[src/rtl/fp16_pkg.sv]
// fp16_pkg: shared 16-bit float format definitions (field positions, constants, divider FSM states)
package fp16_pkg;
  localparam int SIGN   = 15;
  localparam int EXP_HI = 14;
  localparam int EXP_LO = 7;
  localparam int MAN_HI = 6;
  localparam int FP_BIAS    = 127;
  localparam int FP_EXP_MAX = 255;
  typedef logic [15:0] fp16_t;
  localparam fp16_t FP_ZERO = 16'h0000;
  typedef enum logic [1:0] {IDLE, DIV, NORM, DONE} divf_state_t;
endpackage

[src/rtl/divf_mant_step.sv]
// divf_mant_step: one restoring-division step; ports r/d in, qbit and shifted next remainder out
module divf_mant_step (
  input  logic [9:0] r,
  input  logic [7:0] d,
  output logic       qbit,
  output logic [9:0] r_nx
);
  always_comb begin
    qbit = r >= {2'b00, d};
    r_nx = (qbit ? r - {2'b00, d} : r) << 1;
  end
endmodule

[src/rtl/divf_seq.sv]
// divf_seq: sequential fp16 divider a/b; start/busy/done handshake, result with dz/ovf flags
module divf_seq
  import fp16_pkg::*;
(
  input  logic        clk,
  input  logic        rst_n,
  input  logic        start,
  input  logic [15:0] a,
  input  logic [15:0] b,
  output logic        busy,
  output logic        done,
  output logic [15:0] result,
  output logic        dz,
  output logic        ovf
);
  divf_state_t       state;
  logic              sign, azero, bzero, qbit;
  logic signed [9:0] e, exp_n;
  logic [9:0]        r, r_nx;
  logic [7:0]        d;
  logic [8:0]        q;
  logic [3:0]        cnt;
  logic [6:0]        man;
  logic              ovf_n;
  fp16_t             res_n;
  divf_mant_step u_step (.r(r), .d(d), .qbit(qbit), .r_nx(r_nx));
  // A quotient below 1.0 shifts up one place, costing one exponent step.
  always_comb begin
    exp_n = q[8] ? e : e - 10'sd1;
    man   = q[8] ? q[7:1] : q[6:0];
    ovf_n = !bzero && !azero && exp_n >= 10'sd255;
    res_n = (bzero || ovf_n) ? {sign, 8'hFF, 7'h00} :
            (azero || exp_n <= 10'sd0) ? FP_ZERO : {sign, exp_n[7:0], man};
  end
  always_ff @(posedge clk or negedge rst_n)
    if (!rst_n) begin
      state  <= IDLE;
      busy   <= 1'b0;
      done   <= 1'b0;
      result <= FP_ZERO;
      dz     <= 1'b0;
      ovf    <= 1'b0;
      sign   <= 1'b0;
      azero  <= 1'b0;
      bzero  <= 1'b0;
      e      <= '0;
      r      <= '0;
      d      <= '0;
      q      <= '0;
      cnt    <= '0;
    end else begin
      case (state)
        IDLE: if (start) begin
          sign  <= a[SIGN] ^ b[SIGN];
          e     <= {2'b00, a[EXP_HI:EXP_LO]} - {2'b00, b[EXP_HI:EXP_LO]} + 10'(FP_BIAS);
          r     <= {3'b001, a[MAN_HI:0]};
          d     <= {1'b1, b[MAN_HI:0]};
          azero <= a == FP_ZERO;
          bzero <= b == FP_ZERO;
          cnt   <= '0;
          busy  <= 1'b1;
          state <= DIV;
        end
        DIV: begin
          q     <= {q[7:0], qbit};
          r     <= r_nx;
          cnt   <= cnt + 4'd1;
          state <= cnt == 4'd8 ? NORM : DIV;
        end
        NORM: begin
          result <= res_n;
          dz     <= bzero;
          ovf    <= ovf_n;
          done   <= 1'b1;
          state  <= DONE;
        end
        default: begin
          done  <= 1'b0;
          busy  <= 1'b0;
          state <= IDLE;
        end
      endcase
    end
endmodule

[config.mk]
export PLATFORM = asap7
export DESIGN_NAME = divf_seq
export DESIGN_NICKNAME = d
export VERILOG_FILES = /design/src/rtl/fp16_pkg.sv /design/src/rtl/divf_mant_step.sv /design/src/rtl/divf_seq.sv
export SDC_FILE = /design/constraint.sdc
export NUM_CORES = 1
export LEC_CHECK = 0
export BUFFER_PORTS_ARGS = -buffer_cell BUFx2_ASAP7_75t_R
export CAP_MARGIN = 10
export CELL_PAD_IN_SITES_DETAIL_PLACEMENT = 1
export CELL_PAD_IN_SITES_GLOBAL_PLACEMENT = 2
export CORE_MARGIN = 1
export CORE_UTILIZATION = 36
export CORNER = TC
export CTS_CLUSTER_SIZE = 24
export DETAILED_ROUTE_END_ITERATION = 7
export PLACE_DENSITY_LB_ADDON = 0.1
export SYNTH_ARGS = -nofsm -noshare
export SYNTH_HDL_FRONTEND = slang
export SYNTH_SLANG_ARGS = --single-unit
[constraint.sdc]
# times in ps, capacitances in fF
create_clock -name clk -period 330 [get_ports clk]
set_input_delay 0 -clock clk [delete_from_list [all_inputs] [get_ports clk]]
set_output_delay 0 -clock clk [all_outputs]
set_load 5 [all_outputs]
### Yosys cells after proc, flatten, opt, wreduce, memory -nomap -nowiden

Cells that the tools add are included.

| storage, ports and cells | value |
|---|---|
| logic and storage cells | 58 |
| output and inout port bits | 20 |
| bits in registers | 66 |
| bits of input ports | 35 |

| cells by class | value |
|---|---|
| add/subtract/negate cells | 5 |
| reduce and logical (&&, ||, !) cells | 15 |
| equal/unequal tests | 4 |
| multiplexer cells | 15 |
| magnitude comparators | 3 |
| bitwise gates (word level) | 2 |

Operators with widths:

| cell | count |
|---|---|
| $logic_not A16 Y1 | 2 |
| $mux W16 | 2 |
| $mux W10 | 2 |
| $pmux W10 S2 | 1 |
| $add A9 B8 Y10 const B | 1 |
| $ge A10 B8 Y1 | 1 |
| $ge A10 B9 Y1 const B | 1 |
| $le A10 B1 Y1 const B | 1 |
| $sub A10 B2 Y10 const B | 1 |
| $mux W9 | 1 |
| $sub A8 B8 Y9 | 1 |
| $sub A9 B8 Y9 | 1 |
| $pmux W4 S2 | 1 |
| $mux W7 | 1 |
| $pmux W2 S3 | 1 |
| $reduce_and A2 Y1 | 3 |
| $add A4 B1 Y4 const B | 1 |
| $eq A4 B4 Y1 const B | 1 |
| $mux W2 | 2 |
| $mux W4 | 1 |
| $pmux W1 S2 | 2 |
| $reduce_or A2 Y1 | 2 |
| $eq A2 B1 Y1 const B | 1 |
| $eq A2 B2 Y1 const B | 1 |
| 9 further kinds | 12 |

### Logic depth before layout (Yosys ltp)

Gate-level depths: netlist (run 1).

| logic depth | value |
|---|---|
| depth after elaboration | 6 |
| gate-level depth with buffers | 10 |
| depth with buffers taken out | 10 |

### By module

Synthesis (run 1) repeated with hierarchy kept, for this count alone.

| unflattened totals | value |
|---|---|
| cell total of the unflattened synthesis | 466 |
| area total of the unflattened synthesis | 64.575 um2 |

By module, submodules not included:

| module | times used | cells each | area each (um2) | seq. area each (um2) |
|---|---|---|---|---|
| divf_seq | 1 | 391 | 55.637 | 25.019 |
| divf_mant_step | 1 | 75 | 8.938 | 0.000 |

### Worst setup path after synthesis (run 1)

No wires, ideal clock.

| timing | value |
|---|---|
| path type | reg-to-reg |
| start | register e[0] |
| end | register result[0] |
| cell stages (with the launch flop) | 9 |
| arrival time | 335.8 ps |
| library setup time | 27.6 ps |
| setup slack | -33.4 ps |
| buffers on the path | 1 |
| period minus slack after synthesis | 363.4 ps |
| data required time | 302.4 ps |
| cells stage by stage | DFFASRHQNx1 -> AND4x2 -> AND3x4 -> AND5x2 -> XOR2x1 -> NAND2x2 -> OR5x1 -> BUFx6f -> OAI22x1 |

| between the ends | value |
|---|---|
| longest elaborated chain between the ends | 6 |
| elaborated cells on any way between the ends | 9 |
| classes of those cells | add/sub (1); order compare (2); mux (3); reduce/logical (3) |

Ends and longest elaborated chain:

| element | line | source |
|---|---|---|
| start, declared | divf_seq.sv:18 | `logic signed [9:0] e, exp_n;` |
| start signal, assigned | divf_seq.sv:55 | `e <= {2'b00, a[EXP_HI:EXP_LO]} - {2'b00, b[EXP_HI:EXP_LO]} + 10'(FP_BIAS);` |
| $sub A10 B2 Y10 | divf_seq.sv:29 | `exp_n = q[8] ? e : e - 10'sd1;` |
| $mux W10 * | divf_seq.sv:29 |  |
| $le A10 B1 Y1 / $ge A10 B9 Y1 (equally long branches) | divf_seq.sv:33, divf_seq.sv:31 |  |
| $logic_or A1 B1 Y1 / $logic_and A1 B1 Y1 (equally long branches) | divf_seq.sv:33, divf_seq.sv:31 |  |
| $mux W16 / $logic_or A1 B1 Y1 (equally long branches) | divf_seq.sv:33, divf_seq.sv:32 |  |
| $mux W16 * | divf_seq.sv:32 | `res_n = (bzero \|\| ovf_n) ? {sign, 8'hFF, 7'h00} :` |
| end signal, assigned | divf_seq.sv:71 | `result <= res_n;` |
| end, declared | divf_seq.sv:12 | `output logic [15:0] result,` |

Every way passes the cells marked *; elsewhere a longest branch is shown, timed or not.
A chain may end at the register's enable or synchronous reset.

### Final worst setup path (run 1)

| timing | value |
|---|---|
| start | register d[0] |
| end | register r[1] |

| between the ends | value |
|---|---|
| longest elaborated chain between the ends | 3 |
| elaborated cells on any way between the ends | 4 |
| classes of those cells | add/sub (1); order compare (1); mux (2) |

Ends and longest elaborated chain:

| element | line | source |
|---|---|---|
| start, declared | divf_seq.sv:20 | `logic [7:0] d;` |
| start signal, assigned | divf_seq.sv:57 | `d <= {1'b1, b[MAN_HI:0]};` |
| $sub A9 B8 Y9 / $ge A10 B8 Y1 (equally long branches) | divf_mant_step.sv:10, divf_mant_step.sv:9 |  |
| $mux W9 * | divf_mant_step.sv:10 | `r_nx = (qbit ? r - {2'b00, d} : r) << 1;` |
| $pmux W10 S2 * | divf_seq.sv:52 | `case (state)` |
| end signal, assigned | divf_seq.sv:56 | `r <= {3'b001, a[MAN_HI:0]};` |
| end signal, assigned | divf_seq.sv:66 | `r <= r_nx;` |
| end, declared | divf_seq.sv:19 | `logic [9:0] r, r_nx;` |

Marks and branches as above.

==> run metrics, run 1 <==
Req. time, crit path=roughly 380 ps; I/O Buffers=54; vias in the first global route=about 4,700; Worst-path clk slew=23 ps; wl on M2=roughly 600 microns; Fmax=2.94 GHz; yosys warns=1; Worst Path Arrival=385 ps; remaining global-route overflow=0; Filler cells=1,196; DR vias/cell=6.35; Hold Vio Cnt, Final=0; internal power=1.05 mW; Comb power frac=62.7%; Vias=4,795; first-pass iteration count of the detailed router=4; Startpoint Class=flip-flop; skew final=4.09 ps; Period minus WS final=340 ps; Flop pwr share=26.7%; post-synthesis sequential area ratio=39.3%; FF+latch count, synth=66; die width=15.3 microns; switching share of power=39.8%; IO Count=55; RSZ-0062 raised after global routing=true; type of destination of the critical path=flip-flop; drt total wl=around 1.4 mm; ys flop type=DFFASRHQNx1; Netlist cell types=44; Async S/R FF share, synth=between 90% and 100%; Total Routing Usage GR=7.76%; list of most frequent post-synthesis cells=DFFASRHQNx1, INVx1, AO21x1; Final Setup Violations=7; P&R area growth vs syn=28.7%; Clk network pwr share=10.5%; Wirelength per Cell=approximately 1.9 microns; largest net degree at the start of global routing=38; Rel. slew slack=44.8%; Mean Syn Cell Area=0.143 sq um; share of cells above drive strength 1=43.2%; Initial Util=37.2%; period utilization=103%; Psw=692 uW; Final ANT Viol Nets=0; largest family of logic cells by synthesized area=compound AO/OA/AOI/OAI gates; post-synthesis xor/xnor area fraction=10.1%; Root Driver=BUFx4; CTS tree=done; hold slack=4.45 ps; Pleak=58.9 nW; core footprint=171 sq um; status=complete, but fails checks; H-tree levels=3; M4 wire length=82 microns; Slew @ Worst Pin=between 150 and 200 ps; Simple-Gate Fraction of Synth Area=19.1%; WL M3=approximately 700 microns; first-pass GRT wire length=2.28 mm; violated checks=negative setup slack; Max rail drop VDD=4.79 mV; clk sinks=66; count leader, synth=DFFASRHQNx1; Clock Latency Late Sink=approximately 64 ps; post-synthesis compound-gate area fraction=23.0%; critical path class=flip-flop to flip-flop; DP HPWL=1.07 mm; Yosys top cell area share=39.3%; Syn Inst Count=445; Mapped Area=63.7 sq um; CTS Buffer Depth=2; layout net count=between 600 and 700; Slew Viols, Final=0; Synth area leaders=DFFASRHQNx1, XNOR2x2, AO21x1, INVx1, NAND2x1; final setup margin=-10.2 ps; Min-Delay Path Class=primary input to asynchronous set/reset pin; GPL Wtd Cong=~0.53; max cap viols=0; total CTS buffers=9; adder-cell area share of the yosys netlist=slightly below 2%; Final Core Density=between 40 and 50%; pwr dens=~21,000 nW/um^2; DIE AREA=234 sq um; row count=48; die outline height=15.3 microns; post-synth top area cell=DFFASRHQNx1; Remaining DRCs=0; antenna cells=0; CP max FO=6; Iteration-0 DRC Markers=90
==> layout make-up <==
cell class	count	area [sq um]	share of cell area, %
inverters	57	2.51	3.06
repair buffers	153	12.0	14.6
well taps	96	2.80	3.41
tie cells	66	2.89	3.52
clock inverters	1	0.0729	0.0889
multi-input cells	302	35.0	42.6
clock buffers	14	1.79	2.19
flip-flops and latches	66	25.0	30.5
==> state kept, by name, indices dropped and copies added, names as in the netlist, 2 cells and up <==
| register | cells |
|---|---|
| d | 8 |
| q | 9 |
| cnt | 4 |
| result | 16 |
| e | 10 |
| state | 2 |
| r | 10 |
==> path summary, 6_finish.rpt <==
path                       depth (start not counted)   endpoint  slack, ps      start
max in group asynchronous                          5  result[6]        250      rst_n
min in group clk                                   5       d[0]          7       b[0]
hold reg to reg                                    1  result[3]         56  result[3]
setup reg to reg                                  10       r[1]        -10       d[0]
hold / removal                                     5       q[5]          4      rst_n
setup / recovery                                  10       r[1]        -10       d[0]
==> critical path, stage by stage (launching register included) <==
cell and delay, ps:
DFFASRHQNx1 67, INVx2 15, AND2x4 20, FAx1 19, MAJx2 35, AO221x1 35
AND3x4 30, OR2x6 30, AND2x4 19, XNOR2x2 27, AO221x1 23
==> per-stage QoR <==
stage / setup WS [ps] / area [sq um] / total power, mW / setup TNS, ps / std cells
finish: -10.2 / 82.0 / 1.74 / -40.4 / 755
global route: -17.5 / 82.0 / 1.81 / -97.0 / 755
CTS: -7.01 / 81.6 / 1.74 / -22.0 / 751
detailed placement: -7.05 / 75.8 / 1.53 / -26.5 / 684
global placement: -2.80 / 75.8 / 1.52 / -6.03 / 684
floorplan: -22.6 / 66.8 / 1.31 / -394 / 510
==> cells by family (layout without fill, tap and decap cells) <==
family,after synthesis,after routing
fa+ha+maj,9,9
flops,66,66
compound gates,126,126
xor+xnor,40,40
other cells,1,66
simple gates,127,127
buf+inv,76,225
==> repair_timing <==
action	4_1_cts	5_1_grt
setup endpoints to repair	14	19
resized for setup	3	1
setup buffers	1	4
pin swaps	4	2
hold endpoints to repair	58	0
hold buffers	51	0
==> layer usage <==
layer	vias to the layer above	part of all wire (%)	GRT usage, %
M7	-	0	0
M6	0	0	0
M5	0	2.3	2.33
M4	41	5.8	2.07
M3	149	50	16.0
M2	2720	42	17.4
M1	1885	-	-
==> cells in the final DEF, fill, tap and decap left out, drive strengths merged, types with 8 or more instances in the layout <==
cell,netlist,layout
AO21,35,35
AOI21,16,16
OR4,12,12
BUF,19,167
XNOR2,24,24
INV,57,58
NOR2,10,10
AND2,25,25
MAJ,8,8
OAI21,11,11
DFFASRHQN,66,66
AND3,17,17
NAND2,28,28
XOR2,16,16
AOI22,12,12
AND4,8,8
OR3,14,14
TIEHI,1,66
OA21,18,18
OAI22,8,8
==> power by group through the flow <==
stage / combinational (mW) / clock, mW / sequential [mW]
after floorplan: 0.820 / 0 / 0.485
after global placement: 1.05 / 0 / 0.470
after detailed placement: 1.06 / 0 / 0.473
after CTS: 1.09 / 0.185 / 0.467
after global routing: 1.14 / 0.196 / 0.474
final: 1.09 / 0.183 / 0.465
(Power assumes the default switching activity.)
==> run 2: changes to the inputs <==
--- a/config.mk
+++ b/config.mk
@@ -15,6 +15,9 @@
 export CTS_CLUSTER_SIZE = 24
 export DETAILED_ROUTE_END_ITERATION = 7
 export PLACE_DENSITY_LB_ADDON = 0.1
+export SKIP_CTS_REPAIR_TIMING = 1
 export SYNTH_ARGS = -nofsm -noshare
 export SYNTH_HDL_FRONTEND = slang
+export SYNTH_HIERARCHICAL = 1
+export SYNTH_MINIMUM_KEEP_SIZE = 0
 export SYNTH_SLANG_ARGS = --single-unit
==> run 2 against run 1 <==
Sequential cell count unchanged. Largest power group unchanged. Final cell count increased by 2.6%. Hold slack got worse by 2.3 ps. Power decreased by 0.38%. Global-route usage decreased by 0.47 points. Worst setup slack got worse by 20 ps. Highest routed layer unchanged. Count of clock-buffer cells in the layout decreased by 1. The flow still finishes with violations (negative setup slack).
==> run metrics, run 2 <==
status=complete, but fails checks; violated checks=negative setup slack; Netlist cell types=45; yosys warns=33; Async S/R FF share, synth=100%; period utilization=109%; H-tree levels=3; drt total wl=1.43 mm; RSZ-0062 raised after global routing=true; GRT busiest layer=M2; post-synthesis compound-gate area fraction=22.2%; switching share of power=39.2%; Slew @ Worst Pin=177 ps; Total Routing Usage GR=7.29%; Initial Util=36.6%; adder-cell area share of the yosys netlist=2.39%; Flop pwr share=about a quarter; clk sinks=between 60 and 70; CTS Buffer Depth=2; die outline height=15.4 microns; final setup margin=-30.0 ps; Wirelength per Cell=1.85 microns; Period minus WS final=360 ps; largest reg by FF count=result; FF+latch count, synth=66; sum of negative setup slack=-188 ps; grt M2 use=17.2%; remaining global-route overflow=0; post-synthesis sequential area ratio=38.7%; post-synthesis xor/xnor area fraction=10.1%; core footprint=about 180 sq um; Largest register FFs=16; Rel. slew slack=around 45%; max cap viols=0; Slew Viols, Final=0; total CTS buffers=9; M3 usage=14.3%; commonest non-fill, non-tap cells in the layout=BUFx2, INVx1, DFFASRHQNx1, TIEHIx1, BUFx3; Final ANT Viol Nets=0; share of cells above drive strength 1=41.8%; first-pass GRT wire length=2.25 mm; commonest non-fill, non-tap cell in the layout=BUFx2; vias in the first global route=4,612; placed instance area=77.7 sq um; die width=15.4 microns; DP HPWL=about 1.1 mm; CP max FO=4; largest registers=result x16, e x10, r x10; Worst Path Arrival=410 ps; M4 Use GR=2.12%; Req. time, crit path=380 ps; critical path class=flip-flop to flip-flop; first-pass iteration count of the detailed router=2; Comb power frac=between 60 and 70%; pwr dens=roughly 21,000 nW/um^2; Hold Vio Cnt, Final=0; Yosys top cell area share=between 30% and 40%; skew final=4.54 ps; post-route cell area=82.8 sq um; I/O Buffers=54; Clk network pwr share=about a tenth; Startpoint Class=flip-flop; post-synth top area cell=DFFASRHQNx1; row count=49; GPL Wtd Cong=~0.54; type of destination of the critical path=flip-flop; Syn Inst Count=between 400 and 500; antenna cells=0; DR vias/cell=6.22; CTS tree=done; Psw=between 600 and 700 uW; Final Setup Violations=8; fin cells=between 700 and 800; Root Driver=BUFx4; Clock Latency Late Sink=64 ps; IO Count=55; Fmax=2.78 GHz; Mapped Area=~65 sq um; DIE AREA=237 sq um; cell count after placement=715; largest net degree at the start of global routing=54; Synth area leaders=DFFASRHQNx1, AO21x1, XNOR2x2, INVx1, AOI21x1; Worst-path clk slew=approximately 24 ps; Vias=4,823; list of most frequent post-synthesis cells=INVx1, DFFASRHQNx1, AO21x1; hold slack=around 2.2 ps; final total power=1.73 mW; Min-Delay Path Class=primary input to flip-flop; largest family of logic cells by synthesized area=compound AO/OA/AOI/OAI gates; reg2reg setup slack=-30 ps; layout net count=708; ys flop type=DFFASRHQNx1; internal power=1.05 mW; Simple-Gate Fraction of Synth Area=19.3%; Mean Syn Cell Area=0.139 sq um; Pleak=59.7 nW; Filler cells=1,226; Iteration-0 DRC Markers=97; P&R area growth vs syn=28.2%; Remaining DRCs=0; Max rail drop VDD=around 4.9 mV; count leader, synth=INVx1
[run 2: cell count changes after synthesis, moves of 4 or more]
| cell | before | now |
|---|---|---|
| AND2x2 | 25 | 30 |
| AND3x1 | 16 | 30 |
| AO21x1 | 35 | 42 |
| AO22x1 | 6 | 10 |
| AOI21x1 | 16 | 24 |
| AOI22x1 | 12 | 2 |
| INVx1 | 57 | 72 |
| NAND2x1 | 27 | 16 |
| OA211x2 | 7 | 12 |
| OA21x2 | 18 | 10 |
| OAI21x1 | 11 | 4 |
| OR3x1 | 14 | 8 |
| XNOR2x1 | 0 | 7 |
| XNOR2x2 | 24 | 20 |
[run 2: final timing paths]
check	startpoint	end	depth (start not counted)
min reg2reg	result[3]	result[3]	1
min in group asynchronous	rst_n	result[0]	6
max	r[0]	r[1]	13
max in group asynchronous	rst_n	e[5]	5
max reg2reg	r[0]	r[1]	13
min	b[10]	bzero	5
[run 2: critical path, stage by stage, from the launching register on]
cell         delay (ps)
DFFASRHQNx1          63
INVx2                14
INVx2                 9
AND2x4               20
FAx1                 25
MAJx2                32
MAJx2                24
AOI221x1             27
BUFx3                31
NAND2x2              16
AND2x4               24
XNOR2x1              20
AO21x1               18
AO22x1               21
[run 2: layout make-up]
type                    instances  area [sq um]  share of cell area (%)
repair buffers                148          11.7                    14.2
inverters                      73          3.25                    3.93
multi-input cells             307          35.2                    42.5
clock inverters                 3         0.233                   0.282
flip-flops and latches         66          25.0                    30.2
tie cells                      67          2.93                    3.54
well taps                      98          2.86                    3.45
clock buffers                  13          1.57                    1.90
[run 2: power by group through the flow]
| stage | clock (mW) | sequential [mW] | combinational (mW) |
|---|---|---|---|
| 5_1_grt | 0.193 | 0.455 | 1.17 |
| 4_1_cts | 0.184 | 0.448 | 1.09 |
| 3_5_place_dp | 0 | 0.455 | 1.09 |
| 2_1_floorplan | 0 | 0.455 | 0.831 |
| 3_3_place_gp | 0 | 0.454 | 1.08 |
| 6_report | 0.181 | 0.447 | 1.11 |
[run 2: metrics by stage]
step	worst slack, ps	utilization, %
2_1_floorplan	-49.3	-
3_3_place_gp	-28.4	44.0
3_5_place_dp	-37.1	44.0
4_1_cts	-38.9	45.0
5_1_grt	-44.1	46.9
6_report	-30.0	46.9
[run 2: cell families after synthesis]
family,after synthesis
buf+inv,91
fa+ha+maj,11
other cells,2
simple gates,130
compound gates,126
xor+xnor,40
flops,66
[run 2: per-layer routing]
metal / part of all wire, % / vias up / wire length [microns]
M1: - / 1910 / -
M2: 42 / 2711 / 594
M3: 50 / 163 / 712
M4: 5.5 / 39 / 79
M5: 3.1 / 0 / 44
M6: 0 / 0 / 0
M7: 0 / - / 0
